--- src/rtl/edge_event_arbiter.sv ---
// edge_event_arbiter: detects rising/falling edges on CH_NUM synchronous inputs,
// parks each edge in a one-entry per-channel slot, and serialises the slots onto
// a single valid/ready event stream with round-robin arbitration. Drops caused
// by a still-occupied slot are reported as a one-cycle ovf pulse.
// Optional feature macro: EDGE_ARB_OVF_CNT_EN adds ovf_clr/ovf_cnt and a
// saturating drop counter.
module edge_event_arbiter #(
  parameter int CH_NUM    = 4,
  parameter int IDX_W     = $clog2(CH_NUM),
  parameter int OVF_CNT_W = 8
) (
  input  logic                 clk,
  input  logic                 rst_n,
  input  logic [CH_NUM-1:0]    in_s,
  input  logic [CH_NUM-1:0]    mask_rise,
  input  logic [CH_NUM-1:0]    mask_fall,
  output logic                 ev_valid,
  input  logic                 ev_ready,
  output logic [IDX_W-1:0]     ev_ch,
  output logic                 ev_fall,
  output logic [CH_NUM-1:0]    pend,
  output logic                 ovf,
`ifdef EDGE_ARB_OVF_CNT_EN
  input  logic                 ovf_clr,
  output logic [OVF_CNT_W-1:0] ovf_cnt,
`endif
  output logic [IDX_W-1:0]     ovf_ch
);

  typedef enum logic {
    IDLE = 1'b0,
    SEND = 1'b1
  } state_e;

  state_e            state_q, state_d;
  logic [CH_NUM-1:0] prev_q;
  logic              arm_q;
  logic [CH_NUM-1:0] slotFull_q, slotFull_d;
  logic [CH_NUM-1:0] slotFall_q, slotFall_d;
  logic [IDX_W-1:0]  rrPtr_q, rrPtr_d;
  logic [IDX_W-1:0]  evCh_q, evCh_d;
  logic              evFall_q, evFall_d;
  logic              ovf_q, ovf_d;
  logic [IDX_W-1:0]  ovfCh_q, ovfCh_d;

  logic [CH_NUM-1:0] riseEv, fallEv, dropVec, unloadVec;
  logic              grantFound, grantEn, doGrant;
  logic [IDX_W-1:0]  grantIdx;
  logic [IDX_W:0]    candWide;

  // Edges are only recognised once the first post-reset sample has been taken
  assign riseEv = {CH_NUM{arm_q}} & in_s & ~prev_q & ~mask_rise;
  assign fallEv = {CH_NUM{arm_q}} & ~in_s & prev_q & ~mask_fall;

  // A new grant may be issued whenever the stream is idle or the current event is accepted
  assign grantEn = (state_q == IDLE) || ev_ready;
  assign doGrant = grantEn && grantFound;

  // Round-robin search: first full slot starting just after the last granted channel
  always_comb begin
    grantFound = 1'b0;
    grantIdx   = '0;
    candWide   = '0;
    for (int k = 1; k <= CH_NUM; k++) begin
      candWide = {1'b0, rrPtr_q} + (IDX_W+1)'(k);
      if (candWide >= (IDX_W+1)'(CH_NUM)) begin
        candWide = candWide - (IDX_W+1)'(CH_NUM);
      end
      if (!grantFound && slotFull_q[candWide[IDX_W-1:0]]) begin
        grantFound = 1'b1;
        grantIdx   = candWide[IDX_W-1:0];
      end
    end
  end

  // Stream FSM: load the granted slot into the output register and track IDLE/SEND
  always_comb begin
    state_d   = state_q;
    evCh_d    = evCh_q;
    evFall_d  = evFall_q;
    rrPtr_d   = rrPtr_q;
    unloadVec = '0;
    if (doGrant) begin
      state_d             = SEND;
      evCh_d              = grantIdx;
      evFall_d            = slotFall_q[grantIdx];
      rrPtr_d             = grantIdx;
      unloadVec[grantIdx] = 1'b1;
    end else if ((state_q == SEND) && ev_ready) begin
      state_d = IDLE;
    end
  end

  // Slot update: unload on grant, refill on edge; an edge into an occupied slot is dropped
  always_comb begin
    slotFull_d = slotFull_q;
    slotFall_d = slotFall_q;
    dropVec    = '0;
    for (int i = 0; i < CH_NUM; i++) begin
      if (unloadVec[i]) begin
        slotFull_d[i] = 1'b0;
      end
      if (riseEv[i] || fallEv[i]) begin
        if (slotFull_q[i] && !unloadVec[i]) begin
          dropVec[i] = 1'b1;
        end else begin
          slotFull_d[i] = 1'b1;
          slotFall_d[i] = fallEv[i];
        end
      end
    end
  end

  // Drop report: single-cycle pulse naming the lowest dropping channel
  always_comb begin
    ovf_d   = |dropVec;
    ovfCh_d = '0;
    for (int i = CH_NUM - 1; i >= 0; i--) begin
      if (dropVec[i]) begin
        ovfCh_d = IDX_W'(i);
      end
    end
  end

  // State registers; reset discards every slot and any event in flight
  always_ff @(posedge clk or negedge rst_n) begin
    if (!rst_n) begin
      state_q    <= IDLE;
      prev_q     <= '0;
      arm_q      <= 1'b0;
      slotFull_q <= '0;
      slotFall_q <= '0;
      rrPtr_q    <= IDX_W'(CH_NUM - 1);
      evCh_q     <= '0;
      evFall_q   <= 1'b0;
      ovf_q      <= 1'b0;
      ovfCh_q    <= '0;
    end else begin
      state_q    <= state_d;
      prev_q     <= in_s;
      arm_q      <= 1'b1;
      slotFull_q <= slotFull_d;
      slotFall_q <= slotFall_d;
      rrPtr_q    <= rrPtr_d;
      evCh_q     <= evCh_d;
      evFall_q   <= evFall_d;
      ovf_q      <= ovf_d;
      ovfCh_q    <= ovfCh_d;
    end
  end

  assign ev_valid = (state_q == SEND);
  assign ev_ch    = evCh_q;
  assign ev_fall  = evFall_q;
  assign pend     = slotFull_q;
  assign ovf      = ovf_q;
  assign ovf_ch   = ovfCh_q;

`ifdef EDGE_ARB_OVF_CNT_EN
  logic [OVF_CNT_W-1:0] ovfCnt_q, ovfCnt_d;

  // Saturating drop counter; clear wins over a coincident increment
  always_comb begin
    ovfCnt_d = ovfCnt_q;
    if (ovf_clr) begin
      ovfCnt_d = '0;
    end else if (ovf_q && (ovfCnt_q != {OVF_CNT_W{1'b1}})) begin
      ovfCnt_d = ovfCnt_q + 1'b1;
    end
  end

  // Counter register
  always_ff @(posedge clk or negedge rst_n) begin
    if (!rst_n) begin
      ovfCnt_q <= '0;
    end else begin
      ovfCnt_q <= ovfCnt_d;
    end
  end

  assign ovf_cnt = ovfCnt_q;
`endif

endmodule

--- config.mk ---
export PLATFORM = asap7
export DESIGN_NAME = edge_event_arbiter
export DESIGN_NICKNAME = d
export VERILOG_FILES = /design/src/rtl/edge_event_arbiter.sv
export SDC_FILE = /design/constraint.sdc
export NUM_CORES = 1
export LEC_CHECK = 0
export BUFFER_PORTS_ARGS = -buffer_cell BUFx2_ASAP7_75t_R
export CORE_UTILIZATION = 40
export CORNER = TC
export CTS_CLUSTER_DIAMETER = 5
export DETAILED_ROUTE_END_ITERATION = 10
export SLEW_MARGIN = 15
export SYNTH_ARGS = -nofsm -noshare
export SYNTH_HDL_FRONTEND = slang
export SYNTH_SLANG_ARGS = --single-unit
--- constraint.sdc ---
# times in ps, capacitances in fF
create_clock -name clk -period 630 [get_ports clk]
set_input_delay 63 -clock clk [delete_from_list [all_inputs] [get_ports clk]]
set_output_delay 63 -clock clk [all_outputs]
set_load 1 [all_outputs]
==> flow_metrics.py <==
metrics = {
    "place": {
        "io_buffers": 25,
        "hpwl_um": 263,
        "gp_congestion": 0.483,
        "dp_slack_ps": 313,
    },
    "synth": {
        "ys_ff_latch": 22,
        "yosysUniqueCellTypes": 30,
        "ys_top_cells_by_area": "DFFASRHQNx1 (46%), INVx1 (5.3%), OR3x1 (4.8%)",
        "dominantRegCellSynth": "DFFASRHQNx1",
        "syn-cell-area_sq_um": 18.1,
        "yosysWarningCount": 1,
        "synth_seq_area_share": 0.461,
        "ys_async_sr_fraction": 1.00,
        "syn_inst": 126,
        "synth_common_cells": "DFFASRHQNx1 (22), INVx1 (22), OR3x1 (10)",
        "yosysTopAreaCellShare": 0.461,
        "synth.avg_cell_area_sq_um": 0.144,
        "synth_top_cell_by_area": "DFFASRHQNx1",
    },
    "floorplanning": {
        "die_area_sq_um": 76.1,
        "core_area_sq_um": 43.4,
        "die_h_um": 8.73,
        "ios": 26,
        "initial_utilization": 0.417,
        "fp.dieW_um": 8.73,
        "placementRows": 24,
    },
    "setup_path": {
        "worstPathArrival_ps": 363,
        "cp_slowest_cell": "DFFASRHQNx1",
        "max_stage_delay_ps": 102,
        "crit_required_ps": 676,
        "end_kind": "flop",
        "worstSetupPathType": "reg2reg",
        "cp_cell_sequence": "AND4x2 > OR2x2 > OR3x1 > AO21x2 > AO21x1 > OA211x2",
        "cp-start-kind": "flop",
        "crit_fanout": 9,
    },
    "global_routing": {
        "grt_pass1_vias": 1209,
        "grt_pass1_wl_um": 523,
        "overflow": 0,
        "grtUsageTotal": 0.0534,
        "grt_max_degree": 23,
    },
    "detailed_routing": {
        "vias": 1258,
        "wl_per_cell_um": 1.45,
        "dr.pass1.iters": 3,
        "drtIter0Drc": 18,
        "drc": 0,
        "totalWireLength_um": 319,
        "ant_nets": 0,
        "vias_per_cell": 5.72,
    },
    "cts": {
        "cts_max_level": 1,
        "clkTransAtPathRegs_ps": 36,
        "clock_latency_ps": 47,
        "cts_tree": "built",
        "cts_hold_buf": 0,
        "root_buffer": "BUFx2",
        "cts_buffers": 3,
        "cts_setup_buffers": 0,
        "cts_sinks": 22,
        "ctsResizeCount": 0,
        "cts_buffer_depth": 2,
    },
    "sta": {
        "timing.final.max_slew_violations": 0,
        "finalSetupTns_ps": 0,
        "period_needed_ps": 317,
        "hold_viol": 0,
        "fin_skew_ps": 4.68,
        "maxSlewHeadroom": 0.687,
        "max_slew.worst_pin.slew_ps": 100,
        "fmax_mhz": 3160,
        "setup_violations": 0,
        "rsz0062_at_grt": "false",
        "finalCritPeriodShare": 0.503,
        "worst_slack_ps": 313,
    },
    "flow_run": {
        "maxCapViolCount": 0,
    },
    "finish": {
        "drive_gt1_frac": 0.273,
        "antenna_cells": 0,
        "nNetsFinal": 189,
        "fin_util": 0.507,
        "syn_to_final_growth_pct": 21.5,
    },
    "outcome": {
        "outcome": "finished clean",
    },
    "hold_path": {
        "hp-class": "in2reg",
    },
    "power_and_ir_drop": {
        "power-per-cell-area_nw_per_um2": 8870,
        "ir_drop_v": 0.00154,
        "power.leakage_nw": 13.1,
    },
}
power breakdown:
part,switching [mW],internal [mW],leakage [nW]
Sequential,0.0182,0.0600,3.93
Clock,0.0116,0.00500,0.205
Combinational,0.0560,0.0441,8.95
Total,0.0858,0.109,13.1
cell type report:
cell class                 instances  area (sq um)
tie                               23          1.01
multi-input combinational         75          8.12
tap                               48          1.40
clock buffer                       3         0.219
sequential                        22          8.34
inverter                          24          1.08
timing repair buffer              25          1.82
fill                             245          21.4
stage by stage:
| step | cell area (sq um) | hold WS [ps] | total power, mW | std cells |
|---|---|---|---|---|
| 2_1_floorplan | 19.1 | 36.3 | 0.163 | 148 |
| 3_3_place_gp | 21.8 | 58.4 | 0.179 | 217 |
| 3_5_place_dp | 21.8 | 59.0 | 0.180 | 217 |
| 4_1_cts | 22.0 | 11.6 | 0.196 | 220 |
| 5_1_grt | 22.0 | 8.33 | 0.203 | 220 |
| 6_report | 22.0 | 12.7 | 0.195 | 220 |
worst paths after layout:
path                          startpoint  depth (start not counted)       endpoint  slack (ps)
max                              pend[1]                          6      ovf_ch[1]         313
min                              in_s[2]                          1      prev_q[2]          13
max reg2reg                      pend[1]                          6      ovf_ch[1]         313
min reg2reg                slotFall_q[2]                          1  slotFall_q[2]          57
max in group asynchronous          rst_n                          1     rrPtr_q[0]         552
min in group asynchronous          rst_n                          1      prev_q[3]          22
registers in the layout, summed over array words and instances, names as in the netlist:
name and cells:
rrPtr_q 2, ev_ch 2, ev_fall 1, slotFall_q 4, ev_valid 1, ovf_ch 2, prev_q 4, ovf 1
arm_q 1, pend 4
layout by cell type (no fill, tap or decap), drive strengths merged, types with 4 or more instances in the layout:
cell       Yosys  final
AO21          11     11
AOI21          6      6
BUF            4     28
DFFASRHQN     22     22
INV           24     24
NAND2          4      4
NOR2           9      9
OA21           5      5
OR3           10     10
TIEHI          1     23
cell families (layout without fill, tap and decap cells):
logic type             Yosys count  count (layout)  share of synthesized area
buffers and inverters           28              52                     0.0878
AOI/OAI and AO/OA               38              38                      0.257
DFF                             22              22                      0.461
and+or+nand+nor                 37              37                      0.192
other                            1              23                    0.00242
per-layer routing:
layer / global-route usage / vias to the layer above / wire, um
M1: - / 497 / -
M2: 0.113 / 687 / 127
M3: 0.104 / 59 / 152
M4: 0.0209 / 15 / 26
M5: 0.0236 / 0 / 12
M6: 0 / 0 / 0
M7: 0 / - / 0
critical path, delay by kind of cell (launching register included):
kind / cells / cell delay, ps
flops: 1 / 102
compound gates: 3 / 96
simple gates: 3 / 117
Note: power is estimated with default switching activity, not from simulation.
